File: src/rtl/pov_fb_write_arbiter_if.sv
// Bundle of CPU-side, HW-requester-side and peripheral-side signals of the POV write arbiter.
// Latency: none, wires only.
// Backpressure: cpu_stall holds the CPU, req_ready acknowledges the HW requester.
interface pov_fb_write_arbiter_if;
   logic [31:0] cpu_addr;
   logic [31:0] cpu_data_in;
   logic        cpu_wren;
   logic        cpu_rden;
   logic        cpu_stall;
   logic        req_valid;
   logic [7:0]  req_col;
   logic [23:0] req_rgb;
   logic        req_ready;
   logic [31:0] per_addr;
   logic [31:0] per_wdata;
   logic        per_wren;
   logic        per_rden;
   logic        busy;
   logic        hw_done;

   modport master (
      output cpu_addr, cpu_data_in, cpu_wren, cpu_rden,
      output req_valid, req_col, req_rgb,
      input  cpu_stall, req_ready,
      input  per_addr, per_wdata, per_wren, per_rden, busy, hw_done
   );

   modport slave (
      input  cpu_addr, cpu_data_in, cpu_wren, cpu_rden,
      input  req_valid, req_col, req_rgb,
      output cpu_stall, req_ready,
      output per_addr, per_wdata, per_wren, per_rden, busy, hw_done
   );
endinterface

File: src/rtl/pov_fb_write_arbiter.sv
// Shares the POV peripheral register bus between the CPU and a HW column-fill requester.
// Latency: CPU window accesses forwarded in the same cycle; HW request = 5-cycle write burst.
// Backpressure: cpu_stall while a burst owns the bus; req_ready pulses on grant.
module pov_fb_write_arbiter #(
   parameter logic [31:0] BASE_ADDR    = 32'hFFFF0000,
   parameter int          STARVE_LIMIT = 8
) (
   input logic clk,
   input logic reset,
   pov_fb_write_arbiter_if.slave bus
);
   localparam int CW = (STARVE_LIMIT < 1) ? 1 : $clog2(STARVE_LIMIT + 1);

   typedef enum logic [2:0] {IDLE, HW_COL, HW_PIX, HW_WR, RST_COL, RST_PIX} state_t;

   state_t        state, state_nxt;
   logic [7:0]    col_q;
   logic [23:0]   rgb_q;
   logic [7:0]    shadow_col;
   logic [23:0]   shadow_pix;
   logic [CW-1:0] starve_cnt;

   logic        win, at_limit, grant, fwd;
   logic        stall, ready, wren, rden, busy_c, done;
   logic [31:0] addr, wdata;

   assign win      = (bus.cpu_wren | bus.cpu_rden) && (bus.cpu_addr[31:5] == BASE_ADDR[31:5]);
   assign at_limit = (starve_cnt == CW'(STARVE_LIMIT));

   // Every output is gated by reset so nothing leaks to the peripheral while it is held.
   always_comb begin
      state_nxt = state;
      grant     = 1'b0;
      fwd       = 1'b0;
      stall     = 1'b0;
      ready     = 1'b0;
      wren      = 1'b0;
      rden      = 1'b0;
      done      = 1'b0;
      addr      = 32'd0;
      wdata     = 32'd0;
      busy_c    = 1'b0;
      if (reset) begin
         busy_c = (state != IDLE);
         stall  = (state != IDLE) && win;
         case (state)
            IDLE: begin
               if (bus.req_valid && (!win || at_limit)) begin
                  grant     = 1'b1;
                  ready     = 1'b1;
                  stall     = win;
                  state_nxt = HW_COL;
               end else if (win) begin
                  fwd   = 1'b1;
                  addr  = bus.cpu_addr;
                  wdata = bus.cpu_data_in;
                  wren  = bus.cpu_wren;
                  rden  = bus.cpu_rden;
               end
            end
            HW_COL: begin
               wren      = 1'b1;
               addr      = BASE_ADDR;
               wdata     = {24'd0, col_q};
               state_nxt = HW_PIX;
            end
            HW_PIX: begin
               wren      = 1'b1;
               addr      = BASE_ADDR + 32'h4;
               wdata     = {8'd0, rgb_q};
               state_nxt = HW_WR;
            end
            HW_WR: begin
               wren      = 1'b1;
               addr      = BASE_ADDR + 32'h8;
               state_nxt = RST_COL;
            end
            RST_COL: begin
               wren      = 1'b1;
               addr      = BASE_ADDR;
               wdata     = {24'd0, shadow_col};
               state_nxt = RST_PIX;
            end
            RST_PIX: begin
               wren      = 1'b1;
               addr      = BASE_ADDR + 32'h4;
               wdata     = {8'd0, shadow_pix};
               done      = 1'b1;
               state_nxt = IDLE;
            end
            default: state_nxt = IDLE;
         endcase
      end
   end

   always_ff @(posedge clk or negedge reset) begin
      if (!reset) state <= IDLE;
      else        state <= state_nxt;
   end

   always_ff @(posedge clk or negedge reset) begin
      if (!reset) begin
         col_q      <= 8'd0;
         rgb_q      <= 24'd0;
         shadow_col <= 8'd0;
         shadow_pix <= 24'd0;
         starve_cnt <= '0;
      end else begin
         if (grant) begin
            col_q <= bus.req_col;
            rgb_q <= bus.req_rgb;
         end
         // Shadows track only what the CPU itself wrote, so the burst can put it back.
         if (fwd && bus.cpu_wren && bus.cpu_addr == BASE_ADDR)
            shadow_col <= bus.cpu_data_in[7:0];
         if (fwd && bus.cpu_wren && bus.cpu_addr == BASE_ADDR + 32'h4)
            shadow_pix <= bus.cpu_data_in[23:0];
         if (grant || !bus.req_valid)
            starve_cnt <= '0;
         else if (fwd && !at_limit)
            starve_cnt <= starve_cnt + 1'b1;
      end
   end

   assign bus.cpu_stall = stall;
   assign bus.req_ready = ready;
   assign bus.per_addr  = addr;
   assign bus.per_wdata = wdata;
   assign bus.per_wren  = wren;
   assign bus.per_rden  = rden;
   assign bus.busy      = busy_c;
   assign bus.hw_done   = done;
endmodule

File: src/flat_wrapper.sv
// flat-port wrapper written by rule: the top's interface ports become plain ports
module pov_fb_write_arbiter_flat 
#(
   parameter logic [31:0] BASE_ADDR    = 32'hFFFF0000,
   parameter int          STARVE_LIMIT = 8
)
  (clk, reset, bus_cpu_addr, bus_cpu_data_in, bus_cpu_wren, bus_cpu_rden, bus_req_valid, bus_req_col, bus_req_rgb, bus_cpu_stall, bus_req_ready, bus_per_addr, bus_per_wdata, bus_per_wren, bus_per_rden, bus_busy, bus_hw_done);
  pov_fb_write_arbiter_if bus_i ();
  input logic clk;
  input logic reset;
  input wire logic [$bits(bus_i.cpu_addr)-1:0] bus_cpu_addr;
  input wire logic [$bits(bus_i.cpu_data_in)-1:0] bus_cpu_data_in;
  input wire logic [$bits(bus_i.cpu_wren)-1:0] bus_cpu_wren;
  input wire logic [$bits(bus_i.cpu_rden)-1:0] bus_cpu_rden;
  input wire logic [$bits(bus_i.req_valid)-1:0] bus_req_valid;
  input wire logic [$bits(bus_i.req_col)-1:0] bus_req_col;
  input wire logic [$bits(bus_i.req_rgb)-1:0] bus_req_rgb;
  output wire logic [$bits(bus_i.cpu_stall)-1:0] bus_cpu_stall;
  output wire logic [$bits(bus_i.req_ready)-1:0] bus_req_ready;
  output wire logic [$bits(bus_i.per_addr)-1:0] bus_per_addr;
  output wire logic [$bits(bus_i.per_wdata)-1:0] bus_per_wdata;
  output wire logic [$bits(bus_i.per_wren)-1:0] bus_per_wren;
  output wire logic [$bits(bus_i.per_rden)-1:0] bus_per_rden;
  output wire logic [$bits(bus_i.busy)-1:0] bus_busy;
  output wire logic [$bits(bus_i.hw_done)-1:0] bus_hw_done;
  assign bus_i.cpu_addr = bus_cpu_addr;
  assign bus_i.cpu_data_in = bus_cpu_data_in;
  assign bus_i.cpu_wren = bus_cpu_wren;
  assign bus_i.cpu_rden = bus_cpu_rden;
  assign bus_i.req_valid = bus_req_valid;
  assign bus_i.req_col = bus_req_col;
  assign bus_i.req_rgb = bus_req_rgb;
  assign bus_cpu_stall = bus_i.cpu_stall;
  assign bus_req_ready = bus_i.req_ready;
  assign bus_per_addr = bus_i.per_addr;
  assign bus_per_wdata = bus_i.per_wdata;
  assign bus_per_wren = bus_i.per_wren;
  assign bus_per_rden = bus_i.per_rden;
  assign bus_busy = bus_i.busy;
  assign bus_hw_done = bus_i.hw_done;
  pov_fb_write_arbiter #(.BASE_ADDR(BASE_ADDR), .STARVE_LIMIT(STARVE_LIMIT)) u_core (.clk(clk), .reset(reset), .bus(bus_i));
endmodule
File: config.mk
export PLATFORM = asap7
export DESIGN_NAME = pov_fb_write_arbiter_flat
export DESIGN_NICKNAME = d
export VERILOG_FILES = /design/src/rtl/pov_fb_write_arbiter_if.sv /design/src/rtl/pov_fb_write_arbiter.sv /design/src/flat_wrapper.sv
export SDC_FILE = /design/constraint.sdc
export NUM_CORES = 1
export LEC_CHECK = 0
export BUFFER_PORTS_ARGS = -buffer_cell BUFx2_ASAP7_75t_R
export CORE_MARGIN = 1
export CORE_UTILIZATION = 48
export CORNER = BC
export DETAILED_ROUTE_END_ITERATION = 7
export GPL_TIMING_DRIVEN = 0
export HOLD_SLACK_MARGIN = 10.0
export MAX_ROUTING_LAYER = M5
export PLACE_DENSITY = 0.79
export SLEW_MARGIN = 20
export SYNTH_ARGS = -nofsm -noshare
export SYNTH_HDL_FRONTEND = slang
export SYNTH_SLANG_ARGS = --single-unit
File: constraint.sdc
# times in ps, capacitances in fF
create_clock -name clk -period 210 [get_ports clk]
set_input_delay 21 -clock clk [delete_from_list [all_inputs] [get_ports clk]]
set_output_delay 21 -clock clk [all_outputs]
set_load 0.5 [all_outputs]
Word-level counts from Yosys, hierarchy flattened
Index checks and enable logic that the tools add are counted.
W data, S select, Z words.
Word-level totals
  bits in writable memories: 0
  memories kept: 0
  bits of input ports: 101
  register bits after elaboration: 71
  latch bits: 0
  memory bits (read-only): 0
  output and inout port bits: 70
Cells by class
  $mul: 0
  reductions and logical operators: 19
  shifts and indexed selects: 0
  $lt $le $gt $ge: 0
  bitwise operators: 1
  divide/modulo/power cells: 0
  equality and inequality tests: 10
  add/subtract/negate cells: 1
  multiplexer cells: 33
Operator list (count)
  $mux W32: 6
  $pmux W32 S5: 1
  $pmux W32 S4: 1
  $eq A32 B32 Y1 const B: 2
  $eq A27 B27 Y1 const B: 1
  $mux W1: 20
  $pmux W3 S5: 1
  $mux W4: 2
  $logic_and A1 B1 Y1: 7
  $eq A3 B2 Y1 const B: 2
  $eq A3 B3 Y1 const B: 2
  $reduce_or A5 Y1: 1
  $add A4 B1 Y4 const B: 1
  $eq A4 B4 Y1 const B: 1
  $reduce_or A2 Y1: 2
  $eq A3 B1 Y1 const B: 1
  $logic_not A1 Y1: 3
  $logic_not A3 Y1: 1
  $mux W3: 1
  $reduce_bool A3 Y1: 1
  $logic_or A1 B1 Y1: 2
  $ne A2 B1 Y1 const B: 1
  $pmux W1 S2: 1
  $reduce_and A2 Y1: 1
  2 further kinds: 2

Depth between registers and ports, before layout
Gate-level depths: netlist of run 1.
  depth after elaboration: 11
  gate-level depth with buffers: 8
  gate-level depth less buffers: 5

Worst setup path after synthesis of run 1
OpenSTA, ideal clock, no wires.
  kind: flip-flop to flip-flop
  start point: register u_core.state[0]
  end point: register u_core.shadow_pix[10]
  path slack: -2.9 ps
  library setup time: 14.6 ps
  period minus slack after synthesis: 212.9 ps
  arrival: 198.2 ps
  cell stages (with the launch flop): 8
  required time: 195.4 ps
  cells stage by stage: DFFASRHQNx1 AND3x1 BUFx3 AND2x4 OA21x2 AND4x2 BUFx3 OA21x2
Between the ends
  word-level cells in the longest chain between the ends: 5
RTL lines
  start, declared: RTL line pov_fb_write_arbiter.sv:16  | state_t state, state_nxt;
  start signal, assigned: RTL line pov_fb_write_arbiter.sv:98  | else state <= state_nxt;
  $logic_not A3 Y1: RTL line pov_fb_write_arbiter.sv:46  | case (state)
  $mux W1: RTL line pov_fb_write_arbiter.sv:46
  $mux W1: RTL line pov_fb_write_arbiter.sv:43  | if (reset) begin
  $logic_and A1 B1 Y1 (2 in a row): RTL line pov_fb_write_arbiter.sv:116  | if (fwd && bus.cpu_wren && bus.cpu_addr == BASE_ADDR + 32'h4)
  end signal, assigned: RTL line pov_fb_write_arbiter.sv:117  | shadow_pix <= bus.cpu_data_in[23:0];
  end, declared: RTL line pov_fb_write_arbiter.sv:20  | logic [23:0] shadow_pix;
No other way between the ends.
A chain may end at the register's enable or synchronous reset.

Worst setup path in the final report of run 1
  start point: register u_core.state[0]
  end point: output port bus_per_wdata[5]
Between the ends
  word-level cells in the longest chain between the ends: 3
RTL lines
  $eq A3 B3 Y1 (tied with other cells): RTL line pov_fb_write_arbiter.sv:46
  $pmux W32 S5 (*): RTL line pov_fb_write_arbiter.sv:46
  $mux W32 (*): RTL line pov_fb_write_arbiter.sv:43
  end, declared: RTL line flat_wrapper.sv:21  | output wire logic [$bits(bus_i.per_wdata)-1:0] bus_per_wdata;
Mark *: on every way between the ends. The rest lies on a longest branch, timed or not.

==> results of run 1 <==
[where the power goes]
part	total, mW	leakage (nW)	internal (mW)	switching, mW
logic	1.31	57.4	0.742	0.569
registers	0.655	7.53	0.550	0.105
clock network	0.411	1.64	0.218	0.194
total	2.38	66.6	1.51	0.868
[path summary, 6_finish.rpt]
kind | cells after the start | to | from | slack, ps
min in group clk | 5 | u_core.col_q[0]$_DFFE_PN0P_ | bus_req_col[0] | 16
max reg2reg | 9 | u_core.shadow_pix[9]$_DFFE_PN0P_ | u_core.state[2]$_DFFE_PN0P_ | -23
min reg2reg | 2 | u_core.rgb_q[9]$_DFFE_PN0P_ | u_core.rgb_q[9]$_DFFE_PN0P_ | 53
max | 8 | bus_per_wdata[5] | u_core.state[0]$_DFFE_PN0P_ | -50
max in group asynchronous | 5 | u_core.col_q[1]$_DFFE_PN0P_ | reset | 116
min | 3 | u_core.rgb_q[23]$_DFFE_PN0P_ | reset | 15
[sequential cells by signal, summed over array words and instances (netlist names)]
name and cells:
u_core.shadow_col 8, u_core.col_q 8, u_core.shadow_pix 24, u_core.rgb_q 24, u_core.state 3, u_core.starve_cnt 4
[cells in the final DEF (no fill, tap or decap), drive strengths merged, types with 13 or more instances in the layout]
master     netlist  layout
INV             83      86
NAND2           17      17
AO21            49      50
OAI22           32      32
AO22            14      14
BUF             67     375
DFFASRHQN       71      71
TIEHI            1      71
AND2            13      13
OR5             37      37
OA21            51      51
AND3            44      44
[critical path, delay by kind of cell (launching register included)]
family / cells / cell delay (ps)
compound gates: 3 / 39
buf+inv: 4 / 70
flops: 1 / 55
simple gates: 1 / 22
[logic make-up after synthesis]
kind of cell | after synthesis
other | 2
buffers and inverters | 150
AND/OR/NAND/NOR | 156
flip-flops | 71
AO/OA/AOI/OAI | 155
[area by class of cell]
| type | count | area, sq um | share of cell area [%] |
|---|---|---|---|
| multi-input cells | 312 | 33.46 | 32.06 |
| flip-flops and latches | 71 | 26.91 | 25.79 |
| repair buffers | 298 | 25.03 | 23.98 |
| plain buffers | 64 | 7.188 | 6.886 |
| inverters | 83 | 3.630 | 3.478 |
| tie cells | 82 | 3.587 | 3.436 |
| well taps | 88 | 2.566 | 2.458 |
| clock buffers | 13 | 1.735 | 1.662 |
| clock inverters | 3 | 0.2624 | 0.2514 |
[layer usage]
layer  GRT usage (%)  vias to the layer above  wire [um]
M6                 -                        0          0
M5             4.990                        0        134
M7                 -                        -          0
M4             3.227                      155        287
M3             27.99                      707       1110
M1                 -                     2567          -
M2             27.48                     3631        653
[stage by stage]
step / hold slack (ps) / cells / TNS (ps) / worst slack, ps / util (%)
after global routing: 15.28 / 1014 / -3927 / -54.82 / 73.62
after global placement: 43.43 / 861 / -10642 / -106.3 / 61.15
final: 14.84 / 1014 / -3485 / -50.18 / 73.62
after CTS: 14.60 / 1003 / -3560 / -53.94 / 71.89
after detailed placement: 43.85 / 861 / -11003 / -108.2 / 61.15
after floorplan: 4.097 / 614 / 0 / 0.5233 / -
[repair_timing]
item	in CTS	in global routing
pin swaps	49	24
hold buffers	90	1
cloned	10	0
endpoints found under the setup margin	127	124
gates resized for setup	125	34
setup buffers	26	13
hold endpoints to repair	136	24
==> impl_summary.md, run 1 <==
Run status
The run finished, with violations left. The checks that failed: setup timing.

Power
Dividing total power by cell area gives a power density of roughly 23000 nW/um^2. The worst ir drop on vdd is around 5.7 mV. The leakage power of the design is 66.62 nW. The overall power after layout is 2.378 mW.

Synth
Sorting the synthesized cells by how often they occur yields 83 x INVx1_ASAP7_75t_R, 71 x DFFASRHQNx1_ASAP7_75t_R, 52 x BUFx2_ASAP7_75t_R. The proportion of synthesized chip area in sequential cells is 39.05%. In the synthesized netlist the dominant register cell turns out to be DFFASRHQNx1_ASAP7_75t_R. The cell area after synthesis is 68.92 sq um. The cell type with the highest aggregate area in the netlist is DFFASRHQNx1_ASAP7_75t_R. The dominant combinational cell family by area after synthesis is compound AO/OA/AOI/OAI gates. Ranked by total cell area, the synthesized netlist is headed by DFFASRHQNx1_ASAP7_75t_R 39%, OA21x2_ASAP7_75t_R 7.6%, OAI22x1_ASAP7_75t_R 6.8%. Counting every instance in the synthesized netlist gives between 500 and 600.

After Yosys synthesis, and, or, nand and nor cells account for between 20% and 30% of the synthesized area. The post-synthesis adder-cell area fraction is 0%. The area share of the largest cell type after synthesis is 39.05%.

In the post-synthesis netlist, the cell with the most instances is INVx1_ASAP7_75t_R. The synthesized-area fraction occupied by ao, oa, aoi and oai cells is between 20 and 30%. After synthesis, the netlist uses 33 different library cells. For this run, the number of Yosys warnings is 1. The share of flip-flops with an asynchronous set or reset after synthesis is between 90% and 100%.

The XOR/XNOR share of the synthesized area is 0%. In this run the mean area of a mapped cell was between 0.1 and 0.15 sq um. The synthesized design contains 71 register bits.

STA
At the pin with the least slew margin, the transition time is a little under 90 ps. Static timing analysis puts the maximum clock frequency at between 3000 and 4000 MHz. The smallest setup slack after layout is -50.18 ps. Setup repair after global routing could not meet its margin everywhere.

The worst clock skew on the final layout is between 2 and 3 ps. The worst-case headroom to the max-slew limit is around 73%. The smallest clock period supported by the final layout is computed as ~260 ps. The worst path uses 123.9% of the clock period.

The final-report max-slew violation count is 0. The hold violation total from the final report is 0. Setup violations remaining at the end of the flow were counted as 122.

Die
The x dimension of the die is ~14 um. The number of standard-cell rows in the floorplan is 44. For this configuration, the core starts out at a cell density of 48.61%. The core region is ~140 sq um. The number of top-level pins is between 150 and 200.

The die area is around 200 sq um. The height of the chip is about 14 um.

Detailed routing
The violation count after the first detailed-routing iteration is ~150. Summed over all layers, the routed wires come to approximately 2200 um. The post-detailed-route count of antenna-violating nets is 0.

The DRC violation count after routing is 0. The per-cell routed wire length is 2.155 um. The detailed-route via count is between 7000 and 8000. The number of iterations in the first detailed-routing pass is 4. The via-per-instance ratio is about 7.0.

Cells and area
0 antenna diodes ended up in the layout. The number of nets in the layout is between 1000 and 1500. The layout has between 600 and 700 filler cells. The area growth from synthesis to layout is 51.45%. After routing the design area is between 100 and 150 sq um. Of the cells placed in the final design, the portion with a size suffix greater than 1 is between 50 and 60%.

Clock tree
TritonCTS built the clock tree. The later pin in the worst-skew pair is clocked with a latency of ~48 ps. The clock tree synthesis step divided the H-tree into 3 levels. The clock transition time at the flip-flop clock pins of the worst setup and hold paths is ~18 ps. The clock root buffer is BUFx4_ASAP7_75t_R.

In this run the deepest clock path goes through 2 buffers. Clock tree synthesis found a total of just over 70 sinks. TritonCTS created 9 clock buffers.

Placement
The number of port buffers is between 150 and 200. The global placement routability congestion is approximately 0.60. The HPWL after detailed placement is roughly 1400 um. After detailed placement, the total cell area comes to roughly 87 sq um.

Min path
The min-delay analysis places its worst path in the category in -> async.

Flow run
Across the run, the number of max-cap violations was 0.

Worst setup path
The cell that appears most often on the critical path is BUFx3_ASAP7_75t_R. The signal on the critical path passes through BUFx3 > OR3x1 > BUFx6f > BUFx12f > OAI22x1 > OA21x2 > AO21x1 > BUFx3. The required arrival time at the worst endpoint is 189 ps. The launching element type of the critical path is a flip-flop.

Of all nets on the critical path, the largest fanout is 10. The worst-path cell with the longest stage delay is DFFASRHQNx1_ASAP7_75t_R. Data on the critical path arrives at its endpoint at roughly 240 ps. The largest single stage delay on the critical path is 55 ps. The type of destination of the critical path is a primary output.

The critical path in this run is classified as reg -> out.

GRT
The via count of the first global-routing pass is 6681. The first global-routing pass estimated about 3300 um of wire. The global-route usage over all layers is 17.07%.

Summed over all layers, the global routing overflow is 0. The largest net degree at the start of global routing is ~70.
No activity file was read; power rests on OpenSTA's default activity.
==> run 2: changes to the inputs <==
- CELL_PAD_IN_SITES_DETAIL_PLACEMENT: unset -> 0
- CELL_PAD_IN_SITES_GLOBAL_PLACEMENT: unset -> 1
- CORE_UTILIZATION: 48 -> 25
- PLACE_DENSITY: 0.79 -> unset
- PLACE_DENSITY_LB_ADDON: unset -> 0.1
==> run 2 against run 1 <==
  * The run still ends with setup timing unresolved
  * Routed wire length grew 13%
  * Clock skew up 0.20 ps
  * Combinational power grew 13%
  * Worst setup slack worse by 7.2 ps
  * Largest power group unchanged
  * Flip-flop and latch count did not move
  * Worst hold slack got worse by 3.0 ps
  * Core utilization down 34 points
==> impl_summary.md, run 2 (synthesis results as in run 1) <==
Power
The overall power after layout is 2.558 mW (+7.6%). The worst ir drop on vdd was 8.276 mV (+46%). The power density relative to cell area is 23990 nW/um^2 (+5.3%). The leakage power of the design is 68.12 nW (+2.2%).

Cells and area
The number of antenna diodes is 0 (unchanged). The final core utilization came to 39.18% (-34 points). The top cell types in the final layout, fill and taps aside, are 218 x BUFx2_ASAP7_75t_R, 94 x BUFx3_ASAP7_75t_R, 82 x INVx1_ASAP7_75t_R, 71 x DFFASRHQNx1_ASAP7_75t_R, 71 x TIEHIx1_ASAP7_75t_R. The most common cell after layout, fill and taps aside is BUFx2_ASAP7_75t_R. The number of nets in the layout is 1028 (+0.59%). The proportion of layout cells with a drive suffix above 1 was 53.54% (+0.63 points). The largest registers in the layout are u_core.rgb_q (24), u_core.shadow_pix (24). The area growth from synthesis to layout is 54.71%.

Clock tree
The clock transition time at the flip-flop clock pins of the worst setup and hold paths is 19 ps (about the same). The number of buffers created by CTS was 9 (unchanged). TritonCTS built the clock tree. The clock root buffer is BUFx4_ASAP7_75t_R. The total clock sinks is 71 (unchanged). The number of H-tree branching levels is 3 (unchanged). The maximum count of clock buffers along a single path is 2 (unchanged). The clock latency of the later-clocked register in the worst-skew pair is 48 ps (about the same).

STA
Setup repair after global routing could not meet its margin everywhere. The setup total negative slack is -5035 ps (-1551 ps). The measured slew at the worst slew-check pin is 131.9 ps (+45.53 ps).

The final-report max-slew violation count is 0 (unchanged). The worst clock skew on the final layout is 2.790 ps (+0.1999 ps). The number of endpoints failing setup at the final stage was 125 (+2.5%). The smallest setup slack after layout came to -57.40 ps (-7.223 ps).

The top achievable clock speed was 3740 MHz (-2.7%). The clock period minus worst slack is 267.4 ps (+7.223 ps). The hold violation total from the final report is 0 (unchanged). The worst-case headroom to the max-slew limit is 58.77% (-14 points). The final worst-path cycle share is 127.3% (+3.4 points).

Placement
The global placement routability congestion came to 0.6046 (+0.17%). The placed wire-length estimate after detailed placement is 1691 um (+17%). The number of port buffers is 159 (unchanged).

Die
The die area is 346.1 sq um (+77%). The initial core utilization came to 25.32% (-23 points). The core region area was 272.2 sq um (+92%). The number of standard-cell rows in the floorplan is 61 (+39%).

The number of top-level pins is 171 (unchanged). The height of the chip is 18.60 um (+33%). The x dimension of the die is 18.60 um (+33%).

Worst setup path
The signal on the critical path passes through BUFx6f > AND3x1 > BUFx6f > AND2x4 > AND4x2 > BUFx6f > AO21x1 > BUFx3. The highest net fanout along the worst path was 10 (unchanged). The highest cell delay on the worst timing path is 44 ps (-11 ps). The worst-case register-to-register setup slack is -55 ps (-33 ps). The required arrival time at the worst endpoint is 189 ps (about the same). STA classifies the critical path endpoint as a primary output. The worst-path cell with the longest stage delay is DFFASRHQNx1_ASAP7_75t_R. STA classifies the critical path startpoint as a flip-flop. The cell that appears most often on the critical path is BUFx6f_ASAP7_75t_R. The beginning of the worst register-to-register path is u_core.state[2]$_DFFE_PN0P_.

The critical path's top delay family is simple AND/OR/NAND/NOR gates. The number of buffer and inverter stages on the critical path is 4 (unchanged). The worst register-to-register path ends at u_core.shadow_pix[9]$_DFFE_PN0P_. The setup path with the least slack is of type reg -> out. The depth of the worst register-to-register path is 14 (+5). The data arrival time of the critical path is 246 ps (+7 ps).

Detailed routing
The detailed-route wire length was 2467 um (+13%). The detailed-route via count is 6860 (-2.8%). The per-cell routed wire length was 2.341 um (+8.6%).

The DRC violation count after routing is 0 (unchanged). The number of iterations in the first detailed-routing pass came to 4 (unchanged). The via-per-instance ratio is 6.509 (-6.5%). The post-detailed-route count of antenna-violating nets is 0 (unchanged).

The violation count after the first detailed-routing iteration is 89 (-40%).

Min path
The type of the worst min-delay path is in -> reg. The worst hold path startpoint is bus_cpu_data_in[0]. The worst hold path terminates at u_core.shadow_pix[0]$_DFFE_PN0P_. The depth of the worst hold-timing path is 3.

Run status
The final reports fail on setup timing. The run finished, with violations left.

GRT
The largest net degree at the start of global routing is 72 (unchanged). The via count of the first global-routing pass came to 6677 (-0.060%). The residual overflow from global routing is 0 (unchanged).

The global-route usage over all layers is 11.07% (-6.0 points). The first-pass GRT wire length is 3632 um (+12%).

Flow run
The number of violations of the max-capacitance limit is 0 (unchanged).
-- run 2: through the flow --
| stage | hold slack, ps | instance area [sq um] | worst slack, ps | cells |
|---|---|---|---|---|
| after floorplan | 4.097 | 72.54 | 0.5233 | 614 |
| after global placement | 43.56 | 87.68 | -128.6 | 895 |
| after detailed placement | 43.78 | 87.68 | -129.8 | 895 |
| after CTS | 10.01 | 103.2 | -58.30 | 1032 |
| after global routing | 10.26 | 106.6 | -66.54 | 1054 |
| final | 11.84 | 106.6 | -57.40 | 1054 |
-- run 2: timing repair --
action,in CTS,in global routing
pin swaps,58,35
setup buffers,37,15
endpoints found under the setup margin,129,125
hold buffers,77,6
hold endpoints to repair,116,7
cloned,8,4
-- run 2: worst max-delay path by stage --
| stage | startpoint | to | slack (ps) | cells past startpoint |
|---|---|---|---|---|
| after floorplan | u_core.state[0]$_DFFE_PN0P_ | u_core.shadow_pix[10]$_DFFE_PN0P_ | 0.5 | 7 |
| after global placement | reset | bus_per_wdata[23] | -129 | 7 |
| after detailed placement | reset | bus_per_wdata[23] | -130 | 7 |
| after CTS | u_core.state[2]$_DFFE_PN0P_ | bus_per_wdata[7] | -58 | 8 |
| after global routing | u_core.state[1]$_DFFE_PN0P_ | bus_per_wdata[27] | -67 | 8 |
| final | u_core.state[2]$_DFFE_PN0P_ | bus_per_wdata[7] | -57 | 8 |
-- run 2: routing by layer --
layer	vias to the layer above	global-route usage, %	routed length [um]
M3	411	17.61	1211
M7	-	-	0
M5	0	3.017	148
M4	131	2.073	158
M6	0	-	0
M2	3737	18.71	949
M1	2581	-	-
-- run 2: tightest hold or removal path, stage by stage --
cell                delay [ps]
BUFx2_ASAP7_75t_R           12
OR5x1_ASAP7_75t_R           15
OA21x2_ASAP7_75t_R          13
-- run 2: power by group --
group	internal [mW]	leakage [nW]	switching, mW	total, mW
Combinational	0.874	58.9	0.608	1.48
Clock	0.228	1.70	0.202	0.430
Sequential	0.550	7.53	0.0966	0.646
-- run 2: cell type report --
| cell class | count | area (sq um) |
|---|---|---|
| Buffer | 66 | 7.713 |
| Clock buffer | 13 | 1.793 |
| Clock inverter | 3 | 0.2479 |
| Fill cell | 1462 | 165.5 |
| Inverter | 83 | 3.645 |
| Multi-Input combinational cell | 313 | 33.53 |
| Sequential cell | 71 | 26.91 |
| Tap cell | 122 | 3.558 |
| Tie cell | 82 | 3.587 |
| Timing Repair Buffer | 301 | 25.63 |
